The PDK used here is ASAP7 with modified .lib files: the timing, capacitance and power values were changed, while the .lef, .gds and wire RC files are unchanged. All results below are for the modified .lib, and differ from what the original PDK gives.

File: src/rtl/axis_fft8_dft_cplx_pkg.sv
// rtl/axis_fft8_dft_cplx_pkg.sv - shared constants and index helpers for the 8-point DFT
package axis_fft8_dft_cplx_pkg;

   localparam int FFT8_N = 8;

   function automatic int fft_c707(input int twid_w);
      return int'(0.70710678 * real'(1 << (twid_w - 1)));
   endfunction

   function automatic int bitrev3(input int n);
      return ((n & 1) << 2) | (n & 2) | ((n >> 2) & 1);
   endfunction

   // Lane n of a packed complex vector: re in the upper half, im in the lower half.
   function automatic int re_lsb(input int n, input int w);
      return 2 * n * w + w;
   endfunction

   function automatic int im_lsb(input int n, input int w);
      return 2 * n * w;
   endfunction

endpackage

File: src/rtl/axis_fft8_dft_cplx_tw_mul.sv
// rtl/axis_fft8_dft_cplx_tw_mul.sv - a +/- round(W8^1 or W8^3 * b), combinational
module axis_fft8_dft_cplx_tw_mul
   import axis_fft8_dft_cplx_pkg::*;
#(
   parameter int IN_W   = 10,
   parameter int RES_W  = 12,
   parameter int TWID_W = 16,
   parameter bit W3SEL  = 1'b0,
   parameter bit SUB    = 1'b0
) (
   input  logic signed [IN_W-1:0]  a_re,
   input  logic signed [IN_W-1:0]  a_im,
   input  logic signed [IN_W-1:0]  b_re,
   input  logic signed [IN_W-1:0]  b_im,
   output logic signed [RES_W-1:0] x_re,
   output logic signed [RES_W-1:0] x_im
);
   localparam int PW = IN_W + TWID_W + 2;
   localparam int C  = fft_c707(TWID_W);
   localparam logic signed [PW-1:0] HALF = PW'(1 << (TWID_W - 2));

   logic signed [IN_W:0]    s, d;
   logic signed [PW-1:0]    p_re, p_im;
   logic signed [RES_W-1:0] r_re, r_im;

   // W8^1 = C(1-j): (C(r+i), C(i-r));  W8^3 = -C(1+j): (C(i-r), -C(r+i))
   assign s    = (IN_W + 1)'(b_re) + (IN_W + 1)'(b_im);
   assign d    = (IN_W + 1)'(b_im) - (IN_W + 1)'(b_re);
   assign p_re = W3SEL ? (PW'(d) * PW'(C)) : (PW'(s) * PW'(C));
   assign p_im = W3SEL ? -(PW'(s) * PW'(C)) : (PW'(d) * PW'(C));

   assign r_re = RES_W'((p_re + HALF) >>> (TWID_W - 1));
   assign r_im = RES_W'((p_im + HALF) >>> (TWID_W - 1));

   assign x_re = SUB ? (RES_W'(a_re) - r_re) : (RES_W'(a_re) + r_re);
   assign x_im = SUB ? (RES_W'(a_im) - r_im) : (RES_W'(a_im) + r_im);

endmodule

File: src/rtl/axis_fft8_dft_cplx.sv
// rtl/axis_fft8_dft_cplx.sv - 3-stage pipelined 8-point complex DFT/IDFT over AXI4-Stream
module axis_fft8_dft_cplx
   import axis_fft8_dft_cplx_pkg::*;
#(
   parameter int DATA_W    = 8,
   parameter int OUT_W     = 32,
   parameter int TWID_W    = 16,
   parameter int TUSER_W   = 1,
   parameter bit SCALE_INV = 1'b1
) (
   input  logic                  s_axis_aclk,
   input  logic                  s_axis_aresetn,
   input  logic                  s_axis_tvalid,
   output logic                  s_axis_tready,
   input  logic [16*DATA_W-1:0]  s_axis_tdata,
   input  logic                  s_axis_tlast,
   input  logic [TUSER_W-1:0]    s_axis_tuser,
   output logic                  m_axis_tvalid,
   input  logic                  m_axis_tready,
   output logic [16*OUT_W-1:0]   m_axis_tdata,
   output logic                  m_axis_tlast,
   output logic [TUSER_W-1:0]    m_axis_tuser
);
   localparam int W1 = DATA_W + 1;
   localparam int W2 = DATA_W + 2;
   // Stage 3 keeps one guard bit: complex inputs through diagonal twiddles grow by sqrt(2).
   localparam int W3 = DATA_W + 4;

   if (OUT_W < DATA_W + 4) begin : g_width_check
      $error("axis_fft8_dft_cplx: OUT_W must be >= DATA_W+4");
   end

   logic en;
   assign en            = ~m_axis_tvalid | m_axis_tready;
   assign s_axis_tready = en;

   logic signed [DATA_W-1:0] a_re [FFT8_N], a_im [FFT8_N];
   logic signed [W1-1:0]     y_re_d [FFT8_N], y_im_d [FFT8_N], y_re [FFT8_N], y_im [FFT8_N];
   logic signed [W2-1:0]     z_re_d [FFT8_N], z_im_d [FFT8_N], z_re [FFT8_N], z_im [FFT8_N];
   logic signed [W3-1:0]     x_re [FFT8_N], x_im [FFT8_N];
   logic [16*OUT_W-1:0]      tdata_d;
   logic                     v1, l1, v2, l2, inv;
   logic [TUSER_W-1:0]       u1, u2;

   // Inverse mode: IDFT(x) = swap(DFT(swap(x))); input swap happens here.
   for (genvar n = 0; n < FFT8_N; n++) begin : g_in
      localparam int SRC = bitrev3(n);
      logic signed [DATA_W-1:0] raw_re, raw_im;
      assign raw_re  = s_axis_tdata[re_lsb(SRC, DATA_W) +: DATA_W];
      assign raw_im  = s_axis_tdata[im_lsb(SRC, DATA_W) +: DATA_W];
      assign a_re[n] = s_axis_tuser[0] ? raw_im : raw_re;
      assign a_im[n] = s_axis_tuser[0] ? raw_re : raw_im;
   end

   for (genvar m = 0; m < 4; m++) begin : g_s1
      assign y_re_d[2*m]   = W1'(a_re[2*m]) + W1'(a_re[2*m+1]);
      assign y_im_d[2*m]   = W1'(a_im[2*m]) + W1'(a_im[2*m+1]);
      assign y_re_d[2*m+1] = W1'(a_re[2*m]) - W1'(a_re[2*m+1]);
      assign y_im_d[2*m+1] = W1'(a_im[2*m]) - W1'(a_im[2*m+1]);
   end

   for (genvar g = 0; g < 2; g++) begin : g_s2
      localparam int B = 4 * g;
      assign z_re_d[B]   = W2'(y_re[B]) + W2'(y_re[B+2]);
      assign z_im_d[B]   = W2'(y_im[B]) + W2'(y_im[B+2]);
      assign z_re_d[B+2] = W2'(y_re[B]) - W2'(y_re[B+2]);
      assign z_im_d[B+2] = W2'(y_im[B]) - W2'(y_im[B+2]);
      // -j * (r + ji) = i - jr
      assign z_re_d[B+1] = W2'(y_re[B+1]) + W2'(y_im[B+3]);
      assign z_im_d[B+1] = W2'(y_im[B+1]) - W2'(y_re[B+3]);
      assign z_re_d[B+3] = W2'(y_re[B+1]) - W2'(y_im[B+3]);
      assign z_im_d[B+3] = W2'(y_im[B+1]) + W2'(y_re[B+3]);
   end

   assign x_re[0] = W3'(z_re[0]) + W3'(z_re[4]);
   assign x_im[0] = W3'(z_im[0]) + W3'(z_im[4]);
   assign x_re[4] = W3'(z_re[0]) - W3'(z_re[4]);
   assign x_im[4] = W3'(z_im[0]) - W3'(z_im[4]);
   assign x_re[2] = W3'(z_re[2]) + W3'(z_im[6]);
   assign x_im[2] = W3'(z_im[2]) - W3'(z_re[6]);
   assign x_re[6] = W3'(z_re[2]) - W3'(z_im[6]);
   assign x_im[6] = W3'(z_im[2]) + W3'(z_re[6]);

   axis_fft8_dft_cplx_tw_mul #(.IN_W(W2), .RES_W(W3), .TWID_W(TWID_W), .W3SEL(1'b0), .SUB(1'b0)) u_tw1 (
      .a_re(z_re[1]), .a_im(z_im[1]), .b_re(z_re[5]), .b_im(z_im[5]), .x_re(x_re[1]), .x_im(x_im[1]));
   axis_fft8_dft_cplx_tw_mul #(.IN_W(W2), .RES_W(W3), .TWID_W(TWID_W), .W3SEL(1'b0), .SUB(1'b1)) u_tw5 (
      .a_re(z_re[1]), .a_im(z_im[1]), .b_re(z_re[5]), .b_im(z_im[5]), .x_re(x_re[5]), .x_im(x_im[5]));
   axis_fft8_dft_cplx_tw_mul #(.IN_W(W2), .RES_W(W3), .TWID_W(TWID_W), .W3SEL(1'b1), .SUB(1'b0)) u_tw3 (
      .a_re(z_re[3]), .a_im(z_im[3]), .b_re(z_re[7]), .b_im(z_im[7]), .x_re(x_re[3]), .x_im(x_im[3]));
   axis_fft8_dft_cplx_tw_mul #(.IN_W(W2), .RES_W(W3), .TWID_W(TWID_W), .W3SEL(1'b1), .SUB(1'b1)) u_tw7 (
      .a_re(z_re[3]), .a_im(z_im[3]), .b_re(z_re[7]), .b_im(z_im[7]), .x_re(x_re[7]), .x_im(x_im[7]));

   assign inv = u2[0];

   for (genvar k = 0; k < FFT8_N; k++) begin : g_out
      logic signed [W3-1:0] o_re, o_im, s_re, s_im;
      assign o_re = inv ? x_im[k] : x_re[k];
      assign o_im = inv ? x_re[k] : x_im[k];
      assign s_re = (SCALE_INV && inv) ? (o_re >>> 3) : o_re;
      assign s_im = (SCALE_INV && inv) ? (o_im >>> 3) : o_im;
      assign tdata_d[re_lsb(k, OUT_W) +: OUT_W] = OUT_W'(s_re);
      assign tdata_d[im_lsb(k, OUT_W) +: OUT_W] = OUT_W'(s_im);
   end

   always_ff @(posedge s_axis_aclk or negedge s_axis_aresetn) begin
      if (!s_axis_aresetn) begin
         v1            <= 1'b0;
         l1            <= 1'b0;
         u1            <= '0;
         y_re          <= '{default: '0};
         y_im          <= '{default: '0};
         v2            <= 1'b0;
         l2            <= 1'b0;
         u2            <= '0;
         z_re          <= '{default: '0};
         z_im          <= '{default: '0};
         m_axis_tvalid <= 1'b0;
         m_axis_tlast  <= 1'b0;
         m_axis_tuser  <= '0;
         m_axis_tdata  <= '0;
      end else if (en) begin
         v1            <= s_axis_tvalid;
         l1            <= s_axis_tlast;
         u1            <= s_axis_tuser;
         y_re          <= y_re_d;
         y_im          <= y_im_d;
         v2            <= v1;
         l2            <= l1;
         u2            <= u1;
         z_re          <= z_re_d;
         z_im          <= z_im_d;
         m_axis_tvalid <= v2;
         m_axis_tlast  <= l2;
         m_axis_tuser  <= u2;
         m_axis_tdata  <= tdata_d;
      end
   end

endmodule

File: config.mk
export PLATFORM = asap7
export DESIGN_NAME = axis_fft8_dft_cplx
export DESIGN_NICKNAME = d
export VERILOG_FILES = /design/src/rtl/axis_fft8_dft_cplx_pkg.sv /design/src/rtl/axis_fft8_dft_cplx_tw_mul.sv /design/src/rtl/axis_fft8_dft_cplx.sv
export SDC_FILE = /design/constraint.sdc
export NUM_CORES = 2
export LEC_CHECK = 0
export BUFFER_PORTS_ARGS = -buffer_cell BUFx2_ASAP7_75t_R
export CAP_MARGIN = 25
export CORE_ASPECT_RATIO = 0.8
export CORE_MARGIN = 1
export CORE_UTILIZATION = 57
export CORNER = TC
export CTS_BUF_LIST = BUFx8_ASAP7_75t_R
export CTS_CLUSTER_DIAMETER = 8
export DETAILED_ROUTE_END_ITERATION = 12
export PLACE_DENSITY = 0.87
export SETUP_SLACK_MARGIN = 30.0
export SYNTH_ARGS = -nofsm -noshare
export SYNTH_HDL_FRONTEND = slang
export SYNTH_HIERARCHICAL = 1
export SYNTH_MINIMUM_KEEP_SIZE = 0
export SYNTH_SLANG_ARGS = --single-unit
export TC_NLDM_LIB_FILES = /design/modified/asap7sc7p5t_AO_RVT_TT_nldm_211120.lib /design/modified/asap7sc7p5t_INVBUF_RVT_TT_nldm_220122.lib /design/modified/asap7sc7p5t_OA_RVT_TT_nldm_211120.lib /design/modified/asap7sc7p5t_SIMPLE_RVT_TT_nldm_211120.lib /design/modified/asap7sc7p5t_SEQ_RVT_TT_nldm_220123.lib
File: constraint.sdc
# times in ps, capacitances in fF
create_clock -name s_axis_aclk -period 1761 [get_ports s_axis_aclk]
set_clock_uncertainty 10 [all_clocks]
set_input_delay 352.2 -clock s_axis_aclk [delete_from_list [all_inputs] [get_ports s_axis_aclk]]
set_output_delay 352.2 -clock s_axis_aclk [all_outputs]
set_load 0.5 [all_outputs]
File: asap7_excerpts/config.mk
# From asap7/config.mk (excerpt)
# A value set with ?= is a default, which the design's own settings replace.
export DONT_USE_CELLS          = *x1p*_ASAP7* *xp*_ASAP7*
export DONT_USE_CELLS          += SDF* ICG*
export MIN_ROUTING_LAYER       ?= M2
export MIN_CLK_ROUTING_LAYER   ?= M4
export MAX_ROUTING_LAYER       ?= M7
File: asap7_excerpts/tech.lef
# From asap7/lef/asap7_tech_1x_201209.lef (excerpt)
LAYER M1
  TYPE ROUTING ;
  DIRECTION VERTICAL ;
  PITCH 0.036 ;
  WIDTH 0.018 ;
END M1
LAYER M2
  TYPE ROUTING ;
  DIRECTION HORIZONTAL ;
  WIDTH 0.018 ;
  PITCH 0.045 0.036 ;
END M2
LAYER M3
  TYPE ROUTING ;
  DIRECTION VERTICAL ;
  PITCH 0.036 ;
  WIDTH 0.018 ;
END M3
LAYER M4
  TYPE ROUTING ;
  DIRECTION HORIZONTAL ;
  PITCH 0.048 ;
  WIDTH 0.024 ;
END M4
LAYER M5
  TYPE ROUTING ;
  DIRECTION VERTICAL ;
  PITCH 0.048 ;
  WIDTH 0.024 ;
END M5
LAYER M6
  TYPE ROUTING ;
  DIRECTION HORIZONTAL ;
  PITCH 0.064 ;
  WIDTH 0.032 ;
END M6
LAYER M7
  TYPE ROUTING ;
  DIRECTION VERTICAL ;
  PITCH 0.064 ;
  WIDTH 0.032 ;
  TYPE ROUTING ;
  DIRECTION VERTICAL ;
END M7
# From asap7/lef/asap7sc7p5t_28_R_1x_220121a.lef (excerpt)
SITE asap7sc7p5t
  CLASS CORE ;
  SIZE 0.054 BY 0.270 ;
END asap7sc7p5t
File: asap7_excerpts/setRC.tcl
# From asap7/setRC.tcl (excerpt)
# Resistance in kohm and capacitance in fF, per um of wire. Final timing uses extracted values instead.
set_layer_rc -layer M2 -resistance 4.62311E-02 -capacitance 1.84542E-01
set_layer_rc -layer M3 -resistance 3.63251E-02 -capacitance 1.53955E-01
set_layer_rc -layer M4 -resistance 2.03083E-02 -capacitance 1.89434E-01
set_layer_rc -layer M5 -resistance 1.93005E-02 -capacitance 1.71593E-01
set_layer_rc -layer M6 -resistance 1.18619E-02 -capacitance 1.76146E-01
set_layer_rc -layer M7 -resistance 1.25311E-02 -capacitance 1.47030E-01
set_wire_rc -signal -resistance 3.23151E-02 -capacitance 1.73323E-01
set_wire_rc -clock -resistance 5.13971E-02 -capacitance 1.44549E-01
File: asap7_excerpts/modified/cells.lib
/* modified .lib: these are not the original PDK's values */
/* An excerpt, not the whole library; the values are the modified ones that the flow read. Cells:
   for some kinds of gate, the type with the most instances after synthesis. Some cells of the worst
   setup path after layout are included. Delay tables are given for some arcs of that path, cut to
   the rows and columns near its slews and loads. Of an arc's conditions, only those that set its
   delay on the path are kept. Further tables are examples, with their first few index points only.
   Units and nominal conditions, the same in each file, are given once. Other cells, attributes and
   tables are omitted. */
/* /design/modified/asap7sc7p5t_AO_RVT_TT_nldm_211120.lib (modified) */
library (asap7sc7p5t_AO_RVT_TT_nldm_211120) {
  delay_model : table_lookup;
  capacitive_load_unit (1,ff);
  leakage_power_unit : "1pW";
  time_unit : "1ps";
  voltage_unit : "1V";
  nom_voltage : 0.7;
  lu_table_template (delay_template_7x7_x1) {
    variable_1 : input_net_transition;
    variable_2 : total_output_net_capacitance;
  }
  cell (AO21x1_ASAP7_75t_R) {
    area : 0.08748;
    leakage_power () {
      value : 80.0798;
    }
    pin (Y) {
      direction : output;
      function : "(A1 * A2) + (B)";
      max_capacitance : 46.08;
    }
    pin (A1) {
      direction : input;
      capacitance : 0.589387;
    }
    pin (A2) {
      direction : input;
      capacitance : 0.604221;
    }
    pin (B) {
      direction : input;
      capacitance : 0.604981;
    }
  }
  cell (AOI211x1_ASAP7_75t_R) {
    area : 0.17496;
    pin (Y) {
      direction : output;
      function : "(!A1 * !B * !C) + (!A2 * !B * !C)";
      max_capacitance : 46.08;
      timing () {
        related_pin : "A2";
        timing_sense : negative_unate;
        timing_type : combinational;
        cell_fall (delay_template_7x7_x1) {
          index_1 ("20, 40");
          index_2 ("2.88, 5.76");
          values ( \
            "35.0684, 52.9375", \
            "42.2947, 60.3988" \
          );
        }
      }
    }
    pin (A1) {
      direction : input;
      capacitance : 0.870633;
    }
    pin (A2) {
      direction : input;
      capacitance : 0.959361;
    }
    pin (B) {
      direction : input;
      capacitance : 0.933512;
    }
    pin (C) {
      direction : input;
      capacitance : 1.02204;
    }
  }
}
/* /design/modified/asap7sc7p5t_INVBUF_RVT_TT_nldm_220122.lib (modified) */
library (asap7sc7p5t_INVBUF_RVT_TT_nldm_211120) {
  lu_table_template (delay_template_7x7_x1) {
    variable_1 : input_net_transition;
    variable_2 : total_output_net_capacitance;
  }
  cell (BUFx2_ASAP7_75t_R) {
    area : 0.0729;
    leakage_power () {
      value : 177.354;
    }
    pin (Y) {
      direction : output;
      function : "A";
      max_capacitance : 92.16;
      timing () {
        related_pin : "A";
        timing_sense : positive_unate;
        timing_type : combinational;
        cell_rise (delay_template_7x7_x1) {
          index_1 ("5, 10");
          index_2 ("1.44, 2.88");
          values ( \
            "20.5669, 24.5936", \
            "22.7258, 26.668" \
          );
        }
      }
    }
    pin (A) {
      direction : input;
      capacitance : 0.560993;
    }
  }
  cell (INVx1_ASAP7_75t_R) {
    area : 0.04374;
    leakage_power () {
      value : 54.7399;
    }
    pin (Y) {
      direction : output;
      function : "!A";
      max_capacitance : 46.08;
      timing () {
        related_pin : "A";
        timing_sense : negative_unate;
        timing_type : combinational;
        cell_fall (delay_template_7x7_x1) {
          index_1 ("20, 40, 80, 160");
          index_2 ("0.72, 1.44, 2.88, 5.76, 11.52");
          values ( \
            "9.29761, 12.3044, 16.9296, 25.4812, 42.6871", \
            "12.2075, 16.3968, 22.6165, 32.2451, 49.3626", \
            "15.9689, 21.8205, 30.5409, 43.3711, 62.5933", \
            "20.717, 28.7398, 40.8163, 58.63, 84.7589" \
          );
        }
      }
    }
    pin (A) {
      direction : input;
      capacitance : 0.576533;
    }
  }
}
/* /design/modified/asap7sc7p5t_OA_RVT_TT_nldm_211120.lib (modified) */
library (asap7sc7p5t_OA_RVT_TT_nldm_211120) {
  lu_table_template (delay_template_7x7_x1) {
    variable_1 : input_net_transition;
    variable_2 : total_output_net_capacitance;
  }
  cell (OA211x2_ASAP7_75t_R) {
    area : 0.11664;
    pin (Y) {
      direction : output;
      function : "(A1 * B * C) + (A2 * B * C)";
      max_capacitance : 92.16;
      timing () {
        related_pin : "A2";
        timing_sense : positive_unate;
        timing_type : combinational;
        cell_fall (delay_template_7x7_x1) {
          index_1 ("80, 160");
          index_2 ("2.88, 5.76");
          values ( \
            "50.5115, 56.2608", \
            "64.1942, 70.2393" \
          );
        }
      }
    }
    pin (A1) {
      direction : input;
      capacitance : 0.561306;
    }
    pin (A2) {
      direction : input;
      capacitance : 0.594444;
    }
    pin (B) {
      direction : input;
      capacitance : 0.452884;
    }
    pin (C) {
      direction : input;
      capacitance : 0.465122;
    }
  }
  cell (OA21x2_ASAP7_75t_R) {
    area : 0.10206;
    leakage_power () {
      value : 149.37;
    }
    pin (Y) {
      direction : output;
      function : "(A1 * B) + (A2 * B)";
      max_capacitance : 92.16;
    }
    pin (A1) {
      direction : input;
      capacitance : 0.637887;
    }
    pin (A2) {
      direction : input;
      capacitance : 0.672625;
    }
    pin (B) {
      direction : input;
      capacitance : 0.658552;
    }
  }
}
/* /design/modified/asap7sc7p5t_SIMPLE_RVT_TT_nldm_211120.lib (modified) */
library (asap7sc7p5t_SIMPLE_RVT_TT_nldm_211120) {
  lu_table_template (delay_template_7x7_x1) {
    variable_1 : input_net_transition;
    variable_2 : total_output_net_capacitance;
  }
  power_lut_template (power_template_7x7_x1) {
    variable_1 : input_transition_time;
    variable_2 : total_output_net_capacitance;
  }
  cell (AND2x2_ASAP7_75t_R) {
    area : 0.08748;
    leakage_power () {
      value : 107.846;
    }
    pin (Y) {
      direction : output;
      function : "(A * B)";
      max_capacitance : 92.16;
      timing () {
        related_pin : "B";
        timing_sense : positive_unate;
        timing_type : combinational;
        cell_fall (delay_template_7x7_x1) {
          index_1 ("40, 80, 160");
          index_2 ("1.44, 2.88, 5.76");
          values ( \
            "28.0577, 30.9685, 35.7853", \
            "36.3378, 39.4388, 44.5337", \
            "47.9612, 51.4282, 56.8976" \
          );
        }
      }
      internal_power () {
        related_pin : "B";
        rise_power (power_template_7x7_x1) {
          index_1 ("5, 10");
          index_2 ("1.44, 2.88");
          values ( \
            "0.157587, 0.164722", \
            "0.154544, 0.1616" \
          );
        }
      }
    }
    pin (A) {
      direction : input;
      capacitance : 0.401161;
    }
    pin (B) {
      direction : input;
      capacitance : 0.436847;
    }
  }
  cell (FAx1_ASAP7_75t_R) {
    area : 0.20412;
    pin (CON) {
      direction : output;
      function : "(!A * !B) + (!A * !CI) + (!B * !CI)";
      max_capacitance : 46.08;
      timing () {
        related_pin : "B";
        timing_sense : negative_unate;
        timing_type : combinational;
        when : "(!A * CI)";
        cell_rise (delay_template_7x7_x1) {
          index_1 ("10, 20");
          index_2 ("0.72, 1.44, 2.88, 5.76");
          values ( \
            "21.812, 27.5858, 38.8922, 61.1449", \
            "24.9195, 30.7476, 42.0607, 64.4258" \
          );
        }
      }
    }
    pin (SN) {
      direction : output;
      function : "(A * B * !CI) + (A * !B * CI) + (!A * B * CI) + (!A * !B * !CI)";
      max_capacitance : 46.08;
    }
    pin (A) {
      direction : input;
      capacitance : 1.51638;
    }
    pin (B) {
      direction : input;
      capacitance : 1.65727;
    }
    pin (CI) {
      direction : input;
      capacitance : 1.2404;
    }
  }
  cell (MAJx2_ASAP7_75t_R) {
    area : 0.13122;
    leakage_power () {
      value : 239.902;
    }
    pin (Y) {
      direction : output;
      function : "(A * B) + (A * C) + (B * C)";
      max_capacitance : 92.16;
    }
    pin (A) {
      direction : input;
      capacitance : 0.496023;
    }
    pin (B) {
      direction : input;
      capacitance : 0.935999;
    }
    pin (C) {
      direction : input;
      capacitance : 0.795978;
    }
  }
  cell (NAND2x1_ASAP7_75t_R) {
    area : 0.08748;
    leakage_power () {
      value : 123.168;
    }
    pin (Y) {
      direction : output;
      function : "(!A) + (!B)";
      max_capacitance : 46.08;
      timing () {
        related_pin : "A";
        timing_sense : negative_unate;
        timing_type : combinational;
        cell_rise (delay_template_7x7_x1) {
          index_1 ("5, 10, 20");
          index_2 ("0.72, 1.44, 2.88");
          values ( \
            "10.4809, 13.4747, 19.314", \
            "12.2134, 15.3055, 21.1254", \
            "15.9082, 18.942, 24.834" \
          );
        }
      }
    }
    pin (A) {
      direction : input;
      capacitance : 0.871361;
    }
    pin (B) {
      direction : input;
      capacitance : 0.871491;
    }
  }
  cell (NOR2x1_ASAP7_75t_R) {
    area : 0.08748;
    leakage_power () {
      value : 116.529;
    }
    pin (Y) {
      direction : output;
      function : "(!A * !B)";
      max_capacitance : 46.08;
      timing () {
        related_pin : "B";
        timing_sense : negative_unate;
        timing_type : combinational;
        cell_rise (delay_template_7x7_x1) {
          index_1 ("20, 40");
          index_2 ("0.72, 1.44, 2.88");
          values ( \
            "13.2601, 17.0912, 23.3528", \
            "16.9296, 22.047, 30.0894" \
          );
        }
      }
    }
    pin (A) {
      direction : input;
      capacitance : 1.07146;
    }
    pin (B) {
      direction : input;
      capacitance : 1.08838;
    }
  }
  cell (OR2x2_ASAP7_75t_R) {
    area : 0.08748;
    leakage_power () {
      value : 97.6209;
    }
    pin (Y) {
      direction : output;
      function : "(A) + (B)";
      max_capacitance : 92.16;
      timing () {
        related_pin : "B";
        timing_sense : positive_unate;
        timing_type : combinational;
        cell_fall (delay_template_7x7_x1) {
          index_1 ("10, 20, 40");
          index_2 ("5.76, 11.52, 23.04");
          values ( \
            "51.4862, 67.0485, 96.5772", \
            "56.4902, 72.061, 101.595", \
            "65.8287, 81.437, 110.846" \
          );
        }
      }
    }
    pin (A) {
      direction : input;
      capacitance : 0.440844;
    }
    pin (B) {
      direction : input;
      capacitance : 0.453065;
    }
  }
  cell (TIEHIx1_ASAP7_75t_R) {
    area : 0.04374;
    leakage_power () {
      value : 1.16619;
    }
    pin (H) {
      direction : output;
      function : "1";
    }
  }
  cell (XNOR2x2_ASAP7_75t_R) {
    area : 0.16038;
    leakage_power () {
      value : 293.306;
    }
    pin (Y) {
      direction : output;
      function : "(A * B) + (!A * !B)";
      max_capacitance : 92.16;
      timing () {
        related_pin : "A";
        timing_sense : positive_unate;
        timing_type : combinational;
        when : "B";
        cell_rise (delay_template_7x7_x1) {
          index_1 ("5, 10");
          index_2 ("1.44, 2.88, 5.76");
          values ( \
            "34.1865, 39.956, 49.8639", \
            "35.989, 41.7577, 51.6676" \
          );
        }
      }
      internal_power () {
        related_pin : "B";
        when : "!A";
        rise_power (power_template_7x7_x1) {
          index_1 ("5, 10, 20");
          index_2 ("1.44, 2.88, 5.76");
          values ( \
            "0.386856, 0.393048, 0.399132", \
            "0.383728, 0.389664, 0.395525", \
            "0.379123, 0.385058, 0.391253" \
          );
        }
      }
    }
    pin (A) {
      direction : input;
      capacitance : 1.21582;
    }
    pin (B) {
      direction : input;
      capacitance : 1.17544;
    }
  }
}
/* /design/modified/asap7sc7p5t_SEQ_RVT_TT_nldm_220123.lib (modified) */
library (asap7sc7p5t_SEQ_RVT_TT_nldm_220123) {
  lu_table_template (delay_template_7x7) {
    variable_1 : input_net_transition;
    variable_2 : total_output_net_capacitance;
  }
  power_lut_template (passive_power_template_7x1) {
    variable_1 : input_transition_time;
  }
  cell (DFFASRHQNx1_ASAP7_75t_R) {
    area : 0.37908;
    leakage_power () {
      value : 375.122;
    }
    pin (QN) {
      direction : output;
      function : "IQN";
      max_capacitance : 46.08;
      timing () {
        related_pin : "CLK";
        timing_sense : non_unate;
        timing_type : rising_edge;
        cell_fall (delay_template_7x7) {
          index_1 ("5, 10, 20");
          index_2 ("0.72, 1.44, 2.88");
          values ( \
            "63.8259, 70.9223, 82.0036", \
            "65.9139, 73.0266, 84.1134", \
            "70.0099, 77.1246, 88.2136" \
          );
        }
      }
    }
    pin (CLK) {
      direction : input;
      capacitance : 0.430496;
      internal_power () {
        when : "(!D * !RESETN * !SETN * !QN)";
        rise_power (passive_power_template_7x1) {
          index_1 ("5, 10, 20");
          values ( \
            "0.19759, 0.19544, 0.191829" \
          );
        }
      }
    }
    pin (D) {
      direction : input;
      capacitance : 0.522361;
    }
    pin (RESETN) {
      direction : input;
      capacitance : 0.688005;
    }
    pin (SETN) {
      direction : input;
      capacitance : 1.00389;
    }
    ff (IQN,IQNN) {
      clear : "!SETN";
      clocked_on : "CLK";
      next_state : "!D";
      preset : "!RESETN";
    }
  }
}
# results with the modified .lib
Cells and area after synthesis, for the excerpt's cell types
- instances and area (library cell ; count ; total area (um^2)):
    INVx1 ; 1026 ; 44.877
    AND2x2 ; 854 ; 74.708
    AO21x1 ; 845 ; 73.921
    XNOR2x2 ; 707 ; 113.389
    BUFx2 ; 650 ; 47.385
    DFFASRHQNx1 ; 481 ; 182.337
    MAJx2 ; 392 ; 51.438
    NAND2x1 ; 340 ; 29.743
    FAx1 ; 312 ; 63.685
    OA21x2 ; 275 ; 28.066
    OR2x2 ; 199 ; 17.409
    NOR2x1 ; 195 ; 17.059
    OA211x2 ; 133 ; 15.513
    AOI211x1 ; 52 ; 9.098
    TIEHIx1 ; 1 ; 0.044
    other types (38) ; 1578 ; 208.640
    all cells ; 8040 ; 977.312

Slew, load and delay along the final worst setup path
Loads are pin plus wire capacitance. Wire resistance can move a delay away from a plain table lookup.
- kind: reg2reg
- launch clock arrival: 124.0 ps
- arc by arc (library cell ; arc ; edge in and out ; input wire delay (ps) ; input slew (ps) ; load capacitance (fF) ; cell delay (ps) ; arrival at the output (ps)):
    DFFASRHQNx1 ; CLK -> QN ; rise -> fall ; 0.0 ; 19.9 ; 1.22 ; 74.9 ; 198.8
    INVx2 ; A -> Y ; fall -> rise ; 0.1 ; 31.1 ; 17.46 ; 40.4 ; 239.4
    INVx1 ; A -> Y ; rise -> fall ; 7.8 ; 83.2 ; 3.15 ; 32.1 ; 279.3
    NOR2x1 ; B -> Y ; fall -> rise ; 0.2 ; 37.3 ; 1.41 ; 21.1 ; 300.6
    FAx1 ; CI -> CON ; rise -> fall ; 0.1 ; 26.9 ; 2.57 ; 31.7 ; 332.5
    INVx1 ; A -> Y ; fall -> rise ; 0.2 ; 57.4 ; 1.84 ; 24.2 ; 356.8
    MAJx2 ; A -> Y ; rise -> rise ; 0.1 ; 28.5 ; 2.52 ; 31.6 ; 388.6
    AO21x2 ; A2 -> Y ; rise -> rise ; 0.2 ; 20.2 ; 4.01 ; 33.8 ; 422.5
    AOI211x1 ; A2 -> Y ; rise -> fall ; 0.4 ; 26.3 ; 4.85 ; 49.5 ; 472.3
    OA211x2 ; A2 -> Y ; fall -> fall ; 0.3 ; 83.6 ; 4.09 ; 53.4 ; 526.0
    OR2x2 ; B -> Y ; fall -> fall ; 0.4 ; 22.5 ; 7.47 ; 61.7 ; 588.1
    AND2x2 ; B -> Y ; fall -> fall ; 0.7 ; 50.9 ; 2.11 ; 31.6 ; 620.4
    (+21 left out) ; - ; - ; - ; - ; - ; - ; -
    INVx1 ; A -> Y ; rise -> fall ; 0.0 ; 62.0 ; 1.04 ; 16.5 ; 1465.1
    MAJx2 ; B -> Y ; fall -> fall ; 0.1 ; 18.7 ; 1.28 ; 31.7 ; 1496.9
    MAJx2 ; C -> Y ; fall -> fall ; 0.2 ; 14.3 ; 2.18 ; 31.4 ; 1528.5
    MAJx2 ; C -> Y ; fall -> fall ; 0.2 ; 16.9 ; 0.94 ; 29.2 ; 1557.9
    MAJx2 ; C -> Y ; fall -> fall ; 0.1 ; 13.2 ; 2.97 ; 33.0 ; 1590.9
    MAJx2 ; B -> Y ; fall -> fall ; 0.2 ; 18.5 ; 0.94 ; 30.9 ; 1622.0
    MAJx2 ; C -> Y ; fall -> fall ; 0.1 ; 13.1 ; 1.96 ; 30.5 ; 1652.6
    FAx1 ; B -> CON ; fall -> rise ; 0.2 ; 15.7 ; 1.58 ; 30.4 ; 1683.2
    FAx1 ; CON -> SN ; rise -> fall ; 0.0 ; 49.4 ; 0.72 ; 19.4 ; 1702.6
    INVx1 ; A -> Y ; fall -> rise ; 0.1 ; 30.0 ; 1.42 ; 16.4 ; 1719.0
    AO21x1 ; A2 -> Y ; rise -> rise ; 0.1 ; 18.7 ; 0.74 ; 22.8 ; 1741.9
    AO21x1 ; A2 -> Y ; rise -> rise ; 0.1 ; 14.8 ; 0.82 ; 22.0 ; 1763.9
- arrival: 1764.0 ps
- data required time: 1845.4 ps
- path slack: 81.4 ps

# results with the modified .lib
==> metrics.md <==
| Metric | Value |
|---|---|
| Max H-tree Level | 2 |
| Asr flop ratio synth | 100% |
| Seq/Total Area, Yosys | between 10% and 20% |
| Crit-path max FO | 20 |
| Fillcell total | 7,705 |
| Vias in the first global route | 64.7k |
| First-iteration detailed-routing DRC count | 2,262 |
| # rows | 136 |
| Final-report hold violation count | 0 |
| Failing checks | max-slew violations |
| First-pass GRT wire length | 35.6 mm |
| Via count | 74.6k |
| Yosys warns | 36 |
| Clk buf depth | 3 |
| GPL Wtd Cong | roughly 0.65 |
| Routed vias/inst | 8.31 |
| # diodes | 0 |
| Setup TNS | 0 ps |
| Outcome | complete, but fails checks |
| Fin crit period | ~1700 ps |
| Synth-to-Final Area Change | 4.93% |
| Wire per inst | 2.67 µm |
| Root Buffer | BUFx8 |
| DRT antenna net count | 0 |
| Crit path top cell by count | MAJx2 |
| Remaining routing DRC violations | 0 |
| Storage cell area | roughly 180 µm² |
| Total track usage | 14.6% |
| PortBufs | 649 |
| Slew Limit Fails | 43 |
| Num CTS Buffers | 59 |
| # hold bufs at CTS | 0 |
| Top FF cell, synth | DFFASRHQNx1 |
| Largest net degree at the start of global routing | 127 |
| Kind of critical path | reg2reg |
| Placed wire-length estimate | 19.6 mm |
| Detailed Routing Iterations Pass 1 | 6 |
| Die X | 48.3 µm |
| RSZ-0062 raised after global routing | false |
| CP endpoint kind | flip-flop |
| Final-report setup violation count | 0 |
| Clock Sink Count | 481 |
| Max-capacitance violation count | 0 |
| Crit-path max cell delay | approximately 80 ps |
| Cell count after synthesis | 8,040 |
| Yosys reg bits | ~480 |
| Fmax | 0.595 GHz |
| Top Ports | 650 |
| Syn Area/Cell | 0.122 µm² |
| Footprint of the multi-input gates | 697 µm² |
| Yosys cell types | 53 |
| Layout Nets | 9,033 |
| Initial Util | 57.6% |
| Share of post-route cells with drive strength above 1 | 44.2% |
| Worst-path clk slew | 20 ps |
| Die height | 39.0 µm |
| Skew-Pair Late Insertion Delay | between 100 and 150 ps |
| CTS tree | done |
| GRT overflow | 0 |
| Critical Path RT | roughly 1800 ps |
| Final worst path period share | 95.4% |
| Crit start category | flip-flop |
| Die Area | 1890 µm² |
| Mapped Area | 977 µm² |
| Headroom to the max-slew limit | -8.99% |
| Actual slew at the worst max-slew pin | 349 ps |
| Worst min-delay path class | reg2reg |
| Slowest-stage cell, CP | OR3x2 |
| Core area | 1700 µm² |
| Worst path arrival time | 1764 ps |
| Routed WL | 23.9 mm |
-- registers in the layout (all words and copies together) (netlist names), 68 cells and up --
register      count
z_im             76
m_axis_tdata    184
y_im             68
z_re             76
y_re             68
-- cells by family after synthesis --
| group | synth area share, % |
|---|---|
| AO/OA/AOI/OAI | 23.3 |
| other | 0.00448 |
| AND/OR/NAND/NOR | 19.8 |
| flip-flops | 18.7 |
| buffers and inverters | 10.0 |
| XOR/XNOR | 16.4 |
| adder cells (fa/ha/maj) | 11.8 |
-- metal layers --
metal  vias up  wire length, µm  global-route usage (%)  share of wire (%)
M1       26300                -                       -                  -
M6           0               37                       0               0.15
M2       40300             7240                    34.0                 30
M7           -                0                       0                  0
M4         890             4470                    6.32                 19
M3        7061            11300                    28.6                 47
M5          36              825                    2.92                3.4
-- synthesized netlist by cell type, types with 58 or more instances --
master       instances  share of area [%]
MAJx2              392                5.3
AO22x1              59               0.79
AO221x1             87                1.3
OA21x2             275                2.9
OA211x2            133                1.6
BUFx2              650                4.8
INVx1             1026                4.6
OR3x1              153                1.4
XNOR2x2            707                 12
OAI21x1             86                1.0
AND3x1             185                1.7
AND2x2             854                7.6
OA22x2              60               0.90
NOR2x1             195                1.7
DFFASRHQNx1        481                 19
OR2x2              199                1.8
NAND2x1            340                3.0
AO21x1             845                7.6
AND4x1              58               0.61
AOI21x1            159                1.9
FAx1               312                6.5
XOR2x2             254                4.2
-- area by class of cell --
class | instances | area share [%]
clock inverter | 35 | 0.361
tie | 481 | 2.05
sequential | 481 | 17.8
multi-input combinational | 5827 | 68.0
inverter | 1033 | 4.43
clock buffer | 73 | 1.25
tap | 341 | 0.970
timing repair buffer | 704 | 5.20
-- final timing paths --
path                           startpoint                 to  slack, ps  cells past startpoint
max in group asynchronous  s_axis_aresetn  m_axis_tdata[480]       1175                      4
max reg2reg                       z_re[0]  m_axis_tdata[455]         81                     41
min                                    v2      m_axis_tvalid         52                      1
min in group asynchronous  s_axis_aresetn           y_im[52]        209                      1
max                               z_re[0]  m_axis_tdata[455]         81                     41
min reg2reg                            v2      m_axis_tvalid         52                      1
-- stage by stage --
| step | hold slack (ps) | utilization, % | area [µm²] | std cells | setup slack [ps] |
|---|---|---|---|---|---|
| final | 52.3 | 60.4 | 1030 | 8975 | 81.4 |
| after floorplan | 51.8 | - | 998 | 8520 | 49.5 |
| after global routing | 54.3 | 60.4 | 1030 | 8975 | 37.5 |
| after global placement | 56.3 | 59.4 | 1010 | 8861 | 62.4 |
| after CTS | 51.0 | 60.4 | 1020 | 8972 | 58.5 |
| after detailed placement | 56.4 | 59.4 | 1010 | 8861 | 25.7 |
-- cells in the final DEF (no fill, tap or decap), types with 42 or more instances in the layout --
cell | Yosys | layout
NAND2x1 | 340 | 340
BUFx8 | 0 | 74
BUFx2 | 650 | 647
XNOR2x2 | 707 | 707
MAJx2 | 392 | 392
XOR2x2 | 254 | 254
OR4x1 | 56 | 56
BUFx3 | 28 | 43
FAx1 | 312 | 312
AND4x1 | 58 | 58
TIEHIx1 | 1 | 481
DFFASRHQNx1 | 481 | 481
OR3x1 | 153 | 153
OA22x2 | 60 | 60
INVx1 | 1026 | 1041
AND3x1 | 185 | 185
AND2x2 | 854 | 854
OA211x2 | 133 | 133
OR2x2 | 199 | 199
AO22x1 | 59 | 59
AOI21x1 | 159 | 159
AO211x2 | 42 | 42
AOI211x1 | 52 | 52
OAI21x1 | 86 | 86
OA21x2 | 275 | 275
AO221x1 | 87 | 87
AO21x1 | 845 | 845
NOR2x1 | 195 | 195
-- repair_timing --
item                       in CTS  in global routing
pin swaps                       1                  1
gates cloned                    0                  0
setup endpoints to repair       6                  9
gates resized for setup         0                  2
setup buffers                   3                  2
-- worst max-delay path: cells and delay by family (launching register included) --
family | cells | cell delay (ps)
xor+xnor | 3 | 163
simple gates | 9 | 409
fa+ha+maj | 13 | 497
buf+inv | 8 | 197
compound gates | 8 | 283
flops | 1 | 75
Power is not shown: default switching activity piles up to over one toggle a cycle in this logic, so the estimate is an artifact.
